File: src/rtl/uart_rx_if.sv
// rtl/uart_rx_if.sv - received-byte valid/ready interface
//
// Carries one received byte from the UART front end to its consumer.
//   rx_valid : rx_data holds an unconsumed byte (driven by master)
//   rx_data  : received byte, stable while rx_valid is high (driven by master)
//   rx_ready : consumer takes the byte when rx_valid && rx_ready (driven by slave)
interface uart_rx_if;
  logic       rx_valid;
  logic [7:0] rx_data;
  logic       rx_ready;

  modport master (output rx_valid, output rx_data, input rx_ready);
  modport slave  (input rx_valid, input rx_data, output rx_ready);
endinterface

File: src/rtl/uart_rx.sv
// rtl/uart_rx.sv - oversampling 8N1 UART receiver with valid/ready byte output
//
// Ports:
//   clk, m_aresetn : clock, asynchronous active-low reset
//   uart_rxd       : asynchronous serial line, idles high
//   rx             : uart_rx_if master (rx_valid / rx_data / rx_ready)
//   rx_frame_err   : one-cycle pulse, stop bit sampled low
//   rx_parity_err  : one-cycle pulse, even-parity mismatch (0 unless UART_RX_PARITY_EN)
//   rx_overrun     : one-cycle pulse, good byte dropped because rx_valid was held
//   rx_break       : level, all-zero character with low stop bit, until line goes high
// Optional feature: define UART_RX_PARITY_EN for an even-parity bit after the data.
module uart_rx #(
  parameter int CYCLES_PER_BIT = 868,
  parameter int CNT_W          = 10
) (
  input  logic      clk,
  input  logic      m_aresetn,
  input  logic      uart_rxd,
  uart_rx_if.master rx,
  output logic      rx_frame_err,
  output logic      rx_parity_err,
  output logic      rx_overrun,
  output logic      rx_break
);

  localparam logic [CNT_W-1:0] HALF_M1 = CNT_W'(CYCLES_PER_BIT / 2 - 1);
  localparam logic [CNT_W-1:0] FULL_M1 = CNT_W'(CYCLES_PER_BIT - 1);

  typedef enum logic [2:0] {
    S_IDLE,
    S_START,
    S_DATA,
`ifdef UART_RX_PARITY_EN
    S_PARITY,
`endif
    S_STOP,
    S_BREAK
  } state_t;

  state_t           state_q, state_d;
  logic [1:0]       sync_q, sync_d;
  logic [CNT_W-1:0] cnt_q, cnt_d;
  logic [2:0]       idx_q, idx_d;
  logic [7:0]       shift_q, shift_d;
  logic             valid_q, valid_d;
  logic [7:0]       data_q, data_d;
  logic             fe_q, fe_d;
  logic             pe_q, pe_d;
  logic             ov_q, ov_d;
  logic             brk_q, brk_d;
  logic             rxd_s;
  logic             par_bad;

  assign rxd_s = sync_q[1];

`ifdef UART_RX_PARITY_EN
  logic par_bad_q, par_bad_d;
  assign par_bad = par_bad_q;
`else
  assign par_bad = 1'b0;
`endif

  always_comb begin
    sync_d  = {sync_q[0], uart_rxd};
    state_d = state_q;
    cnt_d   = cnt_q + CNT_W'(1);
    idx_d   = idx_q;
    shift_d = shift_q;
    valid_d = valid_q;
    data_d  = data_q;
    fe_d    = 1'b0;
    pe_d    = 1'b0;
    ov_d    = 1'b0;
    brk_d   = brk_q;
`ifdef UART_RX_PARITY_EN
    par_bad_d = par_bad_q;
`endif

    if (valid_q && rx.rx_ready) begin
      valid_d = 1'b0;
    end

    case (state_q)
      S_IDLE: begin
        cnt_d = '0;
        if (!rxd_s) state_d = S_START;
      end
      S_START: begin
        // Mid-bit check of the start bit rejects short line glitches.
        if (cnt_q == HALF_M1) begin
          cnt_d = '0;
          if (rxd_s) begin
            state_d = S_IDLE;
          end else begin
            state_d = S_DATA;
            idx_d   = 3'd0;
          end
        end
      end
      S_DATA: begin
        if (cnt_q == FULL_M1) begin
          cnt_d   = '0;
          shift_d = {rxd_s, shift_q[7:1]};
          idx_d   = idx_q + 3'd1;
          if (idx_q == 3'd7) begin
`ifdef UART_RX_PARITY_EN
            state_d = S_PARITY;
`else
            state_d = S_STOP;
`endif
          end
        end
      end
`ifdef UART_RX_PARITY_EN
      S_PARITY: begin
        if (cnt_q == FULL_M1) begin
          cnt_d     = '0;
          par_bad_d = ^{shift_q, rxd_s};
          state_d   = S_STOP;
        end
      end
`endif
      S_STOP: begin
        if (cnt_q == FULL_M1) begin
          cnt_d   = '0;
          state_d = S_IDLE;
          if (!rxd_s) begin
            // Framing is judged before parity so only one flag fires.
            fe_d    = 1'b1;
            brk_d   = (shift_q == 8'h00);
            state_d = S_BREAK;
          end else if (par_bad) begin
            pe_d = 1'b1;
          end else if (!valid_q || rx.rx_ready) begin
            // An accept in this same cycle frees the holding register.
            valid_d = 1'b1;
            data_d  = shift_q;
          end else begin
            ov_d = 1'b1;
          end
        end
      end
      S_BREAK: begin
        cnt_d = '0;
        if (rxd_s) begin
          state_d = S_IDLE;
          brk_d   = 1'b0;
        end
      end
      default: begin
        state_d = S_IDLE;
      end
    endcase
  end

  always_ff @(posedge clk or negedge m_aresetn) begin
    if (!m_aresetn) begin
      state_q <= S_IDLE;
      sync_q  <= 2'b11;
      cnt_q   <= '0;
      idx_q   <= 3'd0;
      shift_q <= 8'h00;
      valid_q <= 1'b0;
      data_q  <= 8'h00;
      fe_q    <= 1'b0;
      pe_q    <= 1'b0;
      ov_q    <= 1'b0;
      brk_q   <= 1'b0;
`ifdef UART_RX_PARITY_EN
      par_bad_q <= 1'b0;
`endif
    end else begin
      state_q <= state_d;
      sync_q  <= sync_d;
      cnt_q   <= cnt_d;
      idx_q   <= idx_d;
      shift_q <= shift_d;
      valid_q <= valid_d;
      data_q  <= data_d;
      fe_q    <= fe_d;
      pe_q    <= pe_d;
      ov_q    <= ov_d;
      brk_q   <= brk_d;
`ifdef UART_RX_PARITY_EN
      par_bad_q <= par_bad_d;
`endif
    end
  end

  assign rx.rx_valid   = valid_q;
  assign rx.rx_data    = data_q;
  assign rx_frame_err  = fe_q;
  assign rx_parity_err = pe_q;
  assign rx_overrun    = ov_q;
  assign rx_break      = brk_q;

endmodule

File: src/flat_wrapper.sv
// flat-port wrapper written by rule: the top's interface ports become plain ports
module uart_rx_flat 
#(
  parameter int CYCLES_PER_BIT = 868,
  parameter int CNT_W          = 10
)
  (clk, m_aresetn, uart_rxd, rx_frame_err, rx_parity_err, rx_overrun, rx_break, rx_rx_valid, rx_rx_data, rx_rx_ready);
  uart_rx_if rx_i ();
  input  logic clk;
  input  logic m_aresetn;
  input  logic uart_rxd;
  output logic rx_frame_err;
  output logic rx_parity_err;
  output logic rx_overrun;
  output logic rx_break;
  output wire logic [$bits(rx_i.rx_valid)-1:0] rx_rx_valid;
  output wire logic [$bits(rx_i.rx_data)-1:0] rx_rx_data;
  input wire logic [$bits(rx_i.rx_ready)-1:0] rx_rx_ready;
  assign rx_rx_valid = rx_i.rx_valid;
  assign rx_rx_data = rx_i.rx_data;
  assign rx_i.rx_ready = rx_rx_ready;
  uart_rx #(.CYCLES_PER_BIT(CYCLES_PER_BIT), .CNT_W(CNT_W)) u_core (.clk(clk), .m_aresetn(m_aresetn), .uart_rxd(uart_rxd), .rx(rx_i), .rx_frame_err(rx_frame_err), .rx_parity_err(rx_parity_err), .rx_overrun(rx_overrun), .rx_break(rx_break));
endmodule
File: config.mk
export PLATFORM = asap7
export DESIGN_NAME = uart_rx_flat
export DESIGN_NICKNAME = d
export VERILOG_FILES = /design/src/rtl/uart_rx_if.sv /design/src/rtl/uart_rx.sv /design/src/flat_wrapper.sv
export SDC_FILE = /design/constraint.sdc
export NUM_CORES = 1
export LEC_CHECK = 0
export ABC_AREA = 0
export BUFFER_PORTS_ARGS = -buffer_cell BUFx2_ASAP7_75t_R
export CAP_MARGIN = 25
export CORE_AREA = 1 1 8.3 8.5
export CORNER = TC
export CTS_CLUSTER_DIAMETER = 50
export DETAILED_ROUTE_END_ITERATION = 12
export DIE_AREA = 0 0 9.3 9.5
export PLACE_DENSITY = 0.75
export SLEW_MARGIN = 20
export SYNTH_ARGS = -nofsm -noshare
export SYNTH_HDL_FRONTEND = slang
export SYNTH_SLANG_ARGS = --single-unit
export TNS_END_PERCENT = 50
File: constraint.sdc
# times in ps, capacitances in fF
create_clock -name clk -period 310 [get_ports clk]
set_input_delay 46.5 -clock clk [delete_from_list [all_inputs] [get_ports clk]]
set_output_delay 46.5 -clock clk [all_outputs]
set_load 0.5 [all_outputs]
==> summary.md, run 1 <==
| Metric | Value |
|---|---|
| Status | `completed` |
| Max incr delay on CP | `approximately 73 ps` |
| Post-DP HPWL | `roughly 300 um` |
| Longest Clk Path Bufs | `2` |
| CP Launch Type | `flip-flop` |
| Die Area | `88.4 um^2` |
| Worst Path Arrival | `roughly 340 ps` |
| Kind of critical path | `reg -> reg` |
| Largest family of logic cells by synthesized area | `simple AND/OR/NAND/NOR gates` |
| Sink Count | `38` |
| Fin. Hold Viols | `0` |
| Fmax | `about 3.3 GHz` |
| Iter 0 DRT Violations | `33` |
| Total gr overflow | `0` |
| Via count of the first global-routing pass | `approximately 1,700` |
| Final setup fails | `0` |
| Synth Warn # | `1` |
| RSZ-0062 raised after global routing | `false` |
| Leak pwr | `25.0 nW` |
| DRT M2 WL | `around 160 um` |
| Yosys top cell area share | `a little over half` |
| Largest net degree at the start of global routing | `39` |
| Global-route usage over all layers | `~6.3%` |
| Compound-Gate Fraction of Synth Area | `between 10 and 15%` |
| Syn Inst Count | `approximately 190` |
| Register bit total from synthesis | `38` |
| Wire length on M4 | `between 30 and 40 um` |
| Post-Route Skew | `about 5 ps` |
| M3 routed WL | `207 um` |
| Final ANT Viol Nets | `0` |
| Fillcell total | `291` |
| Initial Util | `51.7%` |
| RePlAce Congestion | `0.508` |
| Required @ worst endpoint | `between 300 and 400 ps` |
| Fin crit period | `just over 300 ps` |
| Power per standard cell area | `roughly 5900 nW/um^2` |
| First-pass GRT wire length | `719 um` |
| Routed Wire Length | `approximately 410 um` |
| Core box area | `~53 um^2` |
| Worst VDD drop | `~1800 uV` |
| Slowest-stage cell, CP | `DFFASRHQNx1` |
| Layout cell share with drive strength beyond 1 | `roughly 28%` |
| Worst min-delay path class | `in -> reg` |
| Final nets | `about 260` |
| Mapped Avg Cell Area | `0.147 um^2` |
| ANT cells | `0` |
| GR Util M4 | `2.02%` |
| Fin Hold WS | `just under 5 ps` |
| Wire per inst | `between 1 and 1.5 um` |
| Post-Syn Area | `between 20 and 30 um^2` |
| Die Ht | `about 9.5 um` |
| Worst Setup End Kind | `flip-flop` |
| Adder-Cell Fraction of Synth Area | `0%` |
| Residual DRC | `0` |
| CTS Hold Bufs | `1` |
| CTS resizes | `0` |
| Post-synth cell types | `26` |
| Synth area leaders | `DFFASRHQNx1 (53%), OA21x2 (7.5%), NAND2x1 (5.4%), INVx1 (5.1%), OR3x1 (5.1%)` |
| DR vias | `between 1,500 and 2,000` |
| CTS tree | `built` |
| Final Slew Violations | `0` |
| Sequential area share after synthesis | `a little over half` |
| Crit-path cells | `NAND2x1 -> OR5x1 -> OR2x2 -> OR4x1 -> BUFx6f -> NAND2x1 -> OA21x2` |
| H-tree levels | `2` |
| Worst-path clk slew | `around 34 ps` |
| M3 Usage GRT | `around 13%` |
| # rows | `27` |
| Post-CTS Setup Bufs | `0` |
| Die width | `a little over 9 um` |
| Synth area leader | `DFFASRHQNx1` |
| Placed cell areas | `~32 um^2` |
| Clock Latency Late Sink | `~53 ps` |
| Non-Filler Cell Area, Final | `about 33 um^2` |
| Total CTS buffers | `5` |
| Cell mode on critical path | `NAND2x1` |
| GRT busiest layer | `M2` |
| IO Count | `17` |
| Layout area overhead | `20.4%` |
| I/O Buffers | `15` |
| Slew @ Worst Pin | `about 170 ps` |
| DR pass1 iterations | `3` |
| Slew HR | `between 40% and 50%` |
| Fin crit share | `between 90% and 100%` |
| Number of max-cap violations | `0` |
| Clock root buffer | `BUFx2` |
| M2 Track Usage GR | `between 10% and 20%` |
| Xor/xnor cell area share of the yosys netlist | `just under 3%` |
| Simple-gate portion of the synthesized area | `a little under a quarter` |
| Critical path fanouts, max | `16` |
| Final Power | `0.000195 W` |
| Via-per-instance ratio | `a little under 6` |
[cell usage in the layout, fill, tap and decap left out, types with 2 or more instances in the layout]
cell type	netlist	final
DFFASRHQNx1	38	38
TIEHIx1	1	38
INVx1	32	32
BUFx2	4	21
OA21x2	20	20
NAND2x1	17	17
OR3x1	16	16
BUFx3	0	13
AND3x1	10	10
AO21x1	8	8
OR4x1	5	5
AND2x2	5	5
NOR2x1	5	5
OR2x2	3	3
OAI21x1	3	3
XOR2x2	3	3
OR5x1	2	2
XNOR2x2	2	2
AND4x1	2	2
NOR3x1	2	2
BUFx10	0	2
[stage by stage]
step	setup slack (ps)	util, %	instances	TNS (ps)
2_1_floorplan	-13.0	-	223	-25.9
3_3_place_gp	17.8	60.7	299	0
3_5_place_dp	15.3	60.7	299	0
4_1_cts	8.28	62.3	307	0
5_1_grt	0.447	62.3	307	0
6_report	6.83	62.3	307	0
[sequential cells by signal, summed over array words and instances, names as in the netlist]
name / cells
u_core.state_q: 3
u_core.rx_overrun: 1
u_core.rx.rx_valid: 1
u_core.shift_q: 8
u_core.sync_q: 2
u_core.idx_q: 3
u_core.cnt_q: 10
u_core.rx.rx_data: 8
u_core.rx_frame_err: 1
u_core.rx_break: 1
[cells by family after synthesis]
group	after synthesis
DFF	38
and+or+nand+nor	68
AOI/OAI and AO/OA	34
other	2
xor gates and xnor gates	5
buffers and inverters	39
[per-layer routing]
metal  up-vias  part of all wire [%]
M1         699                     -
M2         989                    38
M3          86                    51
M4          12                   8.6
M5           0                   2.4
M6           0                     0
M7           -                     0
[area by class of cell]
class	count	area [um^2]	share of cell area [%]
inverters	32	1.40	4.26
flip-flops and latches	38	14.4	43.8
tie cells	39	1.71	5.19
multi-input cells	107	10.6	32.1
repair buffers	30	2.45	7.45
well taps	54	1.57	4.79
clock buffers	7	0.773	2.35
[worst max-delay path: cells and delay by family (launching register included)]
kind / cells / cell delay (ps)
AND/OR/NAND/NOR: 5 / 160
AO/OA/AOI/OAI: 1 / 23
flip-flops: 1 / 73
buffers and inverters: 1 / 27
[cells in the mapped netlist]
cell          n
AND5x1        1
INVx1        32
BUFx12f       1
AO32x1        1
AOI22x1       1
OR3x1        16
NOR2x1        5
BUFx6f        2
AO21x1        8
BUFx2         4
NOR3x1        2
AND3x1       10
AND2x2        5
OR5x1         2
DFFASRHQNx1  38
OR4x1         5
AND4x1        2
TIEHIx1       1
TIELOx1       1
XOR2x2        3
XNOR2x2       2
NAND2x1      17
OA21x2       20
OR2x2         3
OAI21x1       3
OA211x2       1
[power breakdown]
| group | switching [W] | internal, W |
|---|---|---|
| registers | 0.00000161 | 0.0000923 |
| clock network | 0.0000448 | 0.0000434 |
| logic | 0.00000817 | 0.00000471 |
[final timing paths]
kind	from	end	slack, ps	cells past startpoint
setup / recovery	u_core.cnt_q[3]	u_core.rx.rx_data[1]	7	7
hold / removal	uart_rxd	u_core.sync_q[0]	5	2
setup reg to reg	u_core.cnt_q[3]	u_core.rx.rx_data[1]	7	7
hold reg to reg	u_core.sync_q[0]	u_core.sync_q[1]	45	1
max in group asynchronous	m_aresetn	u_core.sync_q[1]	221	1
min in group asynchronous	m_aresetn	u_core.idx_q[1]	19	1
Note: power is estimated with default switching activity, not from simulation.
==> run 2: changes to the inputs <==
CELL_PAD_IN_SITES_DETAIL_PLACEMENT = 1   (was default)
CELL_PAD_IN_SITES_GLOBAL_PLACEMENT = 2   (was default)
CORE_AREA = 1 1 9.7 9.9   (was 1 1 8.3 8.5)
DIE_AREA = 0 0 10.7 10.9   (was 0 0 9.3 9.5)
PLACE_DENSITY = default   (was 0.75)
PLACE_DENSITY_LB_ADDON = 0.1   (was default)
TNS_END_PERCENT = default   (was 50)
==> run 2 against run 1 <==
Effect of this change: register-to-register slack about the same; die area up 32%; combinational power grew 8%; core utilization down 17 points; clock skew grew 0.16 ps; power is 1.8% higher; largest power group unchanged; highest routed layer unchanged; count of clock-buffer cells in the layout grew 1.
==> summary.md, run 2 (synthesis gave the netlist of run 1 again) <==
| Metric | Value |
|---|---|
| Worst Hold Depth | `2 (unchanged)` |
| Total CTS buffers | `5 (unchanged)` |
| Residual DRC | `0 (unchanged)` |
| Via count of the first global-routing pass | `1,763 (was 1,668)` |
| Crit-path cells | `NAND2x1 -> OR5x1 -> BUFx3 -> OA21x2 -> OR4x1 -> NAND2x1 -> OA21x2 (was NAND2x1 -> OR5x1 -> OR2x2 -> OR4x1 -> BUFx6f -> NAND2x1 -> OA21x2)` |
| DRT M2 WL | `189 um (was 155 um)` |
| RePlAce Congestion | `0.519 (was 0.508)` |
| DR pass1 iterations | `3 (unchanged)` |
| Die width | `10.7 um (was 9.30 um)` |
| Post-Route Skew | `5.05 ps (was 4.89 ps)` |
| R2r startpoint | `u_core.cnt_q[3] (unchanged)` |
| Worst Setup End Kind | `flip-flop (unchanged)` |
| Layout area overhead | `22.9% (was 20.4%)` |
| Worst Path Arrival | `344 ps (was 339 ps)` |
| Die Ht | `10.9 um (was 9.50 um)` |
| Routed Wire Length | `495 um (was 409 um)` |
| Via-per-instance ratio | `5.60 (was 5.82)` |
| Leak pwr | `25.6 nW (was 25.0 nW)` |
| Multi-input logic area | `10.6 um^2 (unchanged)` |
| CTS resizes | `0 (unchanged)` |
| Wire length on M4 | `34 um (was 35 um)` |
| Fin crit period | `302 ps (was 303 ps)` |
| Final Slew Violations | `0 (unchanged)` |
| Worst R2R Path Depth | `7 (unchanged)` |
| Slew @ Worst Pin | `120 ps (was 166 ps)` |
| Slew HR | `62.5% (was 48.2%)` |
| Hold worst-path end | `u_core.sync_q[0] (unchanged)` |
| Status | `completed (unchanged)` |
| Worst-path clk slew | `35 ps (was 34 ps)` |
| Pre-CTS worst setup slack | `10.3 ps (was 15.3 ps)` |
| Slowest-stage cell, CP | `DFFASRHQNx1 (unchanged)` |
| Die Area | `117 um^2 (was 88.4 um^2)` |
| Layout cell share with drive strength beyond 1 | `29.5% (was 28.1%)` |
| Post-DP HPWL | `376 um (was 303 um)` |
| Fillcell total | `506 (was 291)` |
| Largest net degree at the start of global routing | `27 (was 39)` |
| Worst min-delay path class | `in -> reg (unchanged)` |
| RR Endpoint | `u_core.state_q[1] (was u_core.rx.rx_data[1])` |
| Final nets | `261 (was 257)` |
| Number of max-cap violations | `0 (unchanged)` |
| Flop-to-flop setup slack | `8 ps (was 7 ps)` |
| IO Count | `17 (unchanged)` |
| Register Area | `14.4 um^2 (unchanged)` |
| M3 routed WL | `262 um (was 207 um)` |
| Core box area | `74.6 um^2 (was 52.8 um^2)` |
| Initial Util | `36.6% (was 51.7%)` |
| Longest Clk Path Bufs | `2 (unchanged)` |
| CTS tree | `built (unchanged)` |
| HP Start | `uart_rxd (unchanged)` |
| Placed cell areas | `32.2 um^2 (was 32.0 um^2)` |
| Reg with most FFs | `u_core.cnt_q (unchanged)` |
| Total gr overflow | `0 (unchanged)` |
| Wire per inst | `1.54 um (was 1.33 um)` |
| Fin crit share | `97.4% (was 97.8%)` |
| Iter 0 DRT Violations | `53 (was 33)` |
| Final ANT Viol Nets | `0 (unchanged)` |
| Fin. Hold Viols | `0 (unchanged)` |
| Final worst slack | `7.96 ps (was 6.83 ps)` |
| # rows | `32 (was 27)` |
| Power per standard cell area | `5920 nW/um^2 (was 5930 nW/um^2)` |
| Final Power | `0.000198 W (was 0.000195 W)` |
| CP Launch Type | `flip-flop (unchanged)` |
| First-pass GRT wire length | `823 um (was 719 um)` |
| Kind of critical path | `reg -> reg (unchanged)` |
| Top Layer Used | `M5 (unchanged)` |
| DR vias | `1,803 (was 1,786)` |
| Max FFs per register | `10 (unchanged)` |
| Required @ worst endpoint | `352 ps (was 346 ps)` |
| Fin Hold WS | `5.33 ps (was 4.96 ps)` |
| Clock root buffer | `BUFx2 (unchanged)` |
| ANT cells | `0 (unchanged)` |
| Worst VDD drop | `1740 uV (was 1770 uV)` |
| Non-Filler Cell Area, Final | `33.5 um^2 (was 32.9 um^2)` |
| Max incr delay on CP | `73 ps (about the same)` |
| H-tree levels | `2 (unchanged)` |
| Commonest cells after routing, fill and taps aside | `DFFASRHQNx1 (38), TIEHIx1 (38), INVx1 (32) (unchanged)` |
| Critical path fanouts, max | `5 (was 16)` |
| Fmax | `3.31 GHz (was 3.30 GHz)` |
| CP Launch Point | `u_core.cnt_q[3] (unchanged)` |
| I/O Buffers | `15 (unchanged)` |
| Sink Count | `38 (unchanged)` |
| Clock Latency Late Sink | `53 ps (about the same)` |
| Final setup fails | `0 (unchanged)` |
| Global-route usage over all layers | `5.49% (was 6.34%)` |
==> run 2: cell types whose count changed in the layout (fill, tap and decap cells not counted), sizes merged <==
| cell | delta |
|---|---|
| BUF | +5 |
==> run 2: metal layers <==
| metal | GRT usage (%) | vias up |
|---|---|---|
| M1 | - | 708 |
| M2 | 12.0 | 1006 |
| M3 | 11.5 | 75 |
| M4 | 1.91 | 14 |
| M5 | 1.34 | 0 |
| M6 | 0 | 0 |
| M7 | 0 | - |
==> run 2: repair_timing <==
action / 4_1_cts / 5_1_grt
setup buffers: 0 / 4
hold endpoints to repair: 1 / 0
endpoints found under the setup margin: 0 / 8
hold buffers: 1 / 0
==> run 2: metrics by stage <==
step / utilization, % / TNS [ps] / std cells
after global routing: 44.9 / -0.408 / 322
after global placement: 43.2 / 0 / 308
final: 44.9 / 0 / 322
after floorplan: - / -25.9 / 223
after CTS: 44.4 / 0 / 317
after detailed placement: 43.2 / 0 / 308
==> run 2: worst max-delay path by stage <==
stage / end / slack [ps] / cells past startpoint
floorplan: u_core.rx.rx_data[7] / -13 / 9
global placement: u_core.rx.rx_data[1] / 13 / 7
detailed placement: u_core.rx.rx_data[5] / 10 / 6
CTS: u_core.rx.rx_data[1] / 0.4 / 6
global route: u_core.state_q[1] / -0.4 / 7
finish: u_core.state_q[1] / 8 / 7
==> run 2: layout make-up <==
type	instances	share of cell area, %
Multi-Input combinational cell	107	31.5
Clock buffer	8	2.43
Timing Repair Buffer	34	8.30
Tie cell	39	5.09
Sequential cell	38	43.0
Tap cell	64	5.57
Inverter	32	4.17
==> run 2: critical path: cells and delay by family (launching register included) <==
kind,cells,cell delay (ps)
DFF,1,73
buffers and inverters,1,26
AOI/OAI and AO/OA,2,46
and+or+nand+nor,4,144
==> run 2: power by group <==
part | total (W) | internal, W | switching (W)
Sequential | 0.0000936 | 0.0000922 | 0.00000137
Clock | 0.0000909 | 0.0000438 | 0.0000472
Combinational | 0.0000139 | 0.00000519 | 0.00000868
==> run 3: changes to the inputs <==
BUFFER_PORTS_ARGS = default   (was -buffer_cell BUFx2_ASAP7_75t_R)
CORE_AREA = 1 1 9.5 9.7   (was 1 1 9.7 9.9)
DIE_AREA = 0 0 10.5 10.7   (was 0 0 10.7 10.9)
DONT_BUFFER_PORTS = 1   (was default)
==> run 3 against run 2 <==
Effect of this change: fmax fell by 0.36%; cell area fell by 4.1%; clock power fell by 18%; first-iteration DRC count fell by 55%; setup slack got worse by 1.1 ps; global-route usage rose by 0.16 points; combinational power fell by 14%; clock skew rose by 0.77 ps; largest cell class unchanged; die area fell by 3.7%.
==> summary.md, run 3 (synthesis gave the netlist of run 1 again) <==
| Metric | Value |
|---|---|
| Status | `completed (unchanged)` |
| Fillcell total | `472 (was 506)` |
| IO Count | `17 (unchanged)` |
| RePlAce Congestion | `0.496 (was 0.519)` |
| Longest Clk Path Bufs | `2 (unchanged)` |
| CTS tree | `built (unchanged)` |
| Leak pwr | `23.7 nW (was 25.6 nW)` |
| Die Ht | `10.7 um (was 10.9 um)` |
| Max incr delay on CP | `70 ps (was 73 ps)` |
| Total CTS buffers | `5 (unchanged)` |
| Pre-CTS worst setup slack | `16.4 ps (was 10.3 ps)` |
| Max FFs per register | `10 (unchanged)` |
| Final setup fails | `0 (unchanged)` |
| Die width | `10.5 um (was 10.7 um)` |
| Fin crit share | `97.8% (was 97.4%)` |
| Iter 0 DRT Violations | `24 (was 53)` |
| Crit-path cells | `BUFx3 -> OR4x1 -> OR3x1 -> OR2x2 -> OR3x1 -> XNOR2x2 -> AND2x2 (was NAND2x1 -> OR5x1 -> BUFx3 -> OA21x2 -> OR4x1 -> NAND2x1 -> OA21x2)` |
| Reg with most FFs | `u_core.cnt_q (unchanged)` |
| H-tree levels | `2 (unchanged)` |
| Slowest-stage cell, CP | `DFFASRHQNx1 (unchanged)` |
| Fin. Hold Viols | `0 (unchanged)` |
| Worst Setup End Kind | `flip-flop (unchanged)` |
| Post-DP HPWL | `358 um (was 376 um)` |
| Slew @ Worst Pin | `174 ps (was 120 ps)` |
| Layout area overhead | `17.8% (was 22.9%)` |
| Clock Latency Late Sink | `53 ps (about the same)` |
| Kind of critical path | `reg -> reg (unchanged)` |
| First-pass GRT wire length | `815 um (was 823 um)` |
| Final ANT Viol Nets | `0 (unchanged)` |
| Layout cell share with drive strength beyond 1 | `24.8% (was 29.5%)` |
| Worst min-delay path class | `in -> reg (unchanged)` |
| Number of max-cap violations | `0 (unchanged)` |
| Post-Route Skew | `5.82 ps (was 5.05 ps)` |
| # rows | `31 (was 32)` |
| ANT cells | `0 (unchanged)` |
| Largest net degree at the start of global routing | `39 (was 27)` |
| Total negative slack | `0 ps (unchanged)` |
| Via-per-instance ratio | `5.76 (was 5.60)` |
| Final nets | `246 (was 261)` |
| DR pass1 iterations | `3 (unchanged)` |
| Layout Utilization | `45.6% (was 44.9%)` |
| Fin Hold WS | `4.41 ps (was 5.33 ps)` |
| Sink Count | `38 (unchanged)` |
| Residual DRC | `0 (unchanged)` |
| I/O Buffers | `0 (was 15)` |
| Wire per inst | `1.55 um (was 1.54 um)` |
| Cell mode on critical path | `OR3x1` |
| Global-route usage over all layers | `5.66% (was 5.49%)` |
| Worst VDD drop | `1310 uV (was 1740 uV)` |
| Commonest cells after routing, fill and taps aside | `DFFASRHQNx1 (38), TIEHIx1 (38), INVx1 (32) (unchanged)` |
| Die Area | `112 um^2 (was 117 um^2)` |
| Routed Wire Length | `472 um (was 495 um)` |
| RSZ-0062 raised after global routing | `false` |
| CP delay by family, top | `simple AND/OR/NAND/NOR gates (unchanged)` |
| DR vias | `1,750 (was 1,803)` |
| Worst-path clk slew | `35 ps (about the same)` |
| Slew HR | `45.7% (was 62.5%)` |
| Critical path fanouts, max | `3 (was 5)` |
| Required @ worst endpoint | `345 ps (was 352 ps)` |
| Worst Path Arrival | `338 ps (was 344 ps)` |
| Fin crit period | `303 ps (was 302 ps)` |
| Final worst slack | `6.86 ps (was 7.96 ps)` |
| CP Launch Type | `flip-flop (unchanged)` |
| Total gr overflow | `0 (unchanged)` |
| Initial Util | `38.7% (was 36.6%)` |
| Final Slew Violations | `0 (unchanged)` |
| Critical path buffers and inverters | `1 (unchanged)` |
| Clock root buffer | `BUFx2 (unchanged)` |
| Via count of the first global-routing pass | `1,735 (was 1,763)` |
| Power per standard cell area | `5600 nW/um^2 (was 5920 nW/um^2)` |
| Core box area | `70.5 um^2 (was 74.6 um^2)` |
| Fmax | `3.30 GHz (was 3.31 GHz)` |
==> run 3: area by class of cell <==
cell class	count	area [um^2]	share of cell area [%]
flip-flops and latches	38	14.4	44.8
multi-input cells	107	10.6	32.8
well taps	62	1.81	5.62
tie cells	39	1.71	5.31
repair buffers	19	1.66	5.17
inverters	32	1.40	4.35
clock buffers	6	0.539	1.68
clock inverters	1	0.0729	0.227
==> run 3: worst paths after layout <==
path / from / slack (ps) / end / cells past startpoint
worst max register to register: u_core.cnt_q[2] / 7 / u_core.cnt_q[9] / 7
worst min-delay path: uart_rxd / 4 / u_core.sync_q[0] / 2
worst min register to register: u_core.sync_q[0] / 46 / u_core.sync_q[1] / 1
worst max-delay path: u_core.cnt_q[2] / 7 / u_core.cnt_q[9] / 7
min in group asynchronous: m_aresetn / 18 / u_core.cnt_q[0] / 1
max in group asynchronous: m_aresetn / 217 / u_core.sync_q[1] / 1
==> run 3: stage by stage <==
step	power, W	std cells	instance area, um^2
floorplan	0.000104	223	28.9
global placement	0.000105	293	31.2
detailed placement	0.000105	293	31.2
CTS	0.000182	303	32.1
global route	0.000187	304	32.1
finish	0.000180	304	32.1
==> run 3: repair_timing <==
action                                 in CTS  in global routing
hold buffers                                3                  1
setup buffers                               0                  0
resized for setup                           0                  0
endpoints found under the hold margin      39                  1
==> run 3: where the power goes <==
part	leakage [nW]	switching (W)	total, W	internal [W]
Combinational	17.2	0.00000815	0.0000119	0.00000369
Clock	0.657	0.0000460	0.0000746	0.0000286
Sequential	5.94	0.00000145	0.0000937	0.0000922
==> run 3: routing by layer <==
metal	vias up	GRT usage, %	wire (um)
M3	55	11.8	249
M4	11	1.91	24
M7	-	0	0
M6	0	0	0
M5	0	1.84	11
M1	677	-	-
M2	1007	12.0	186
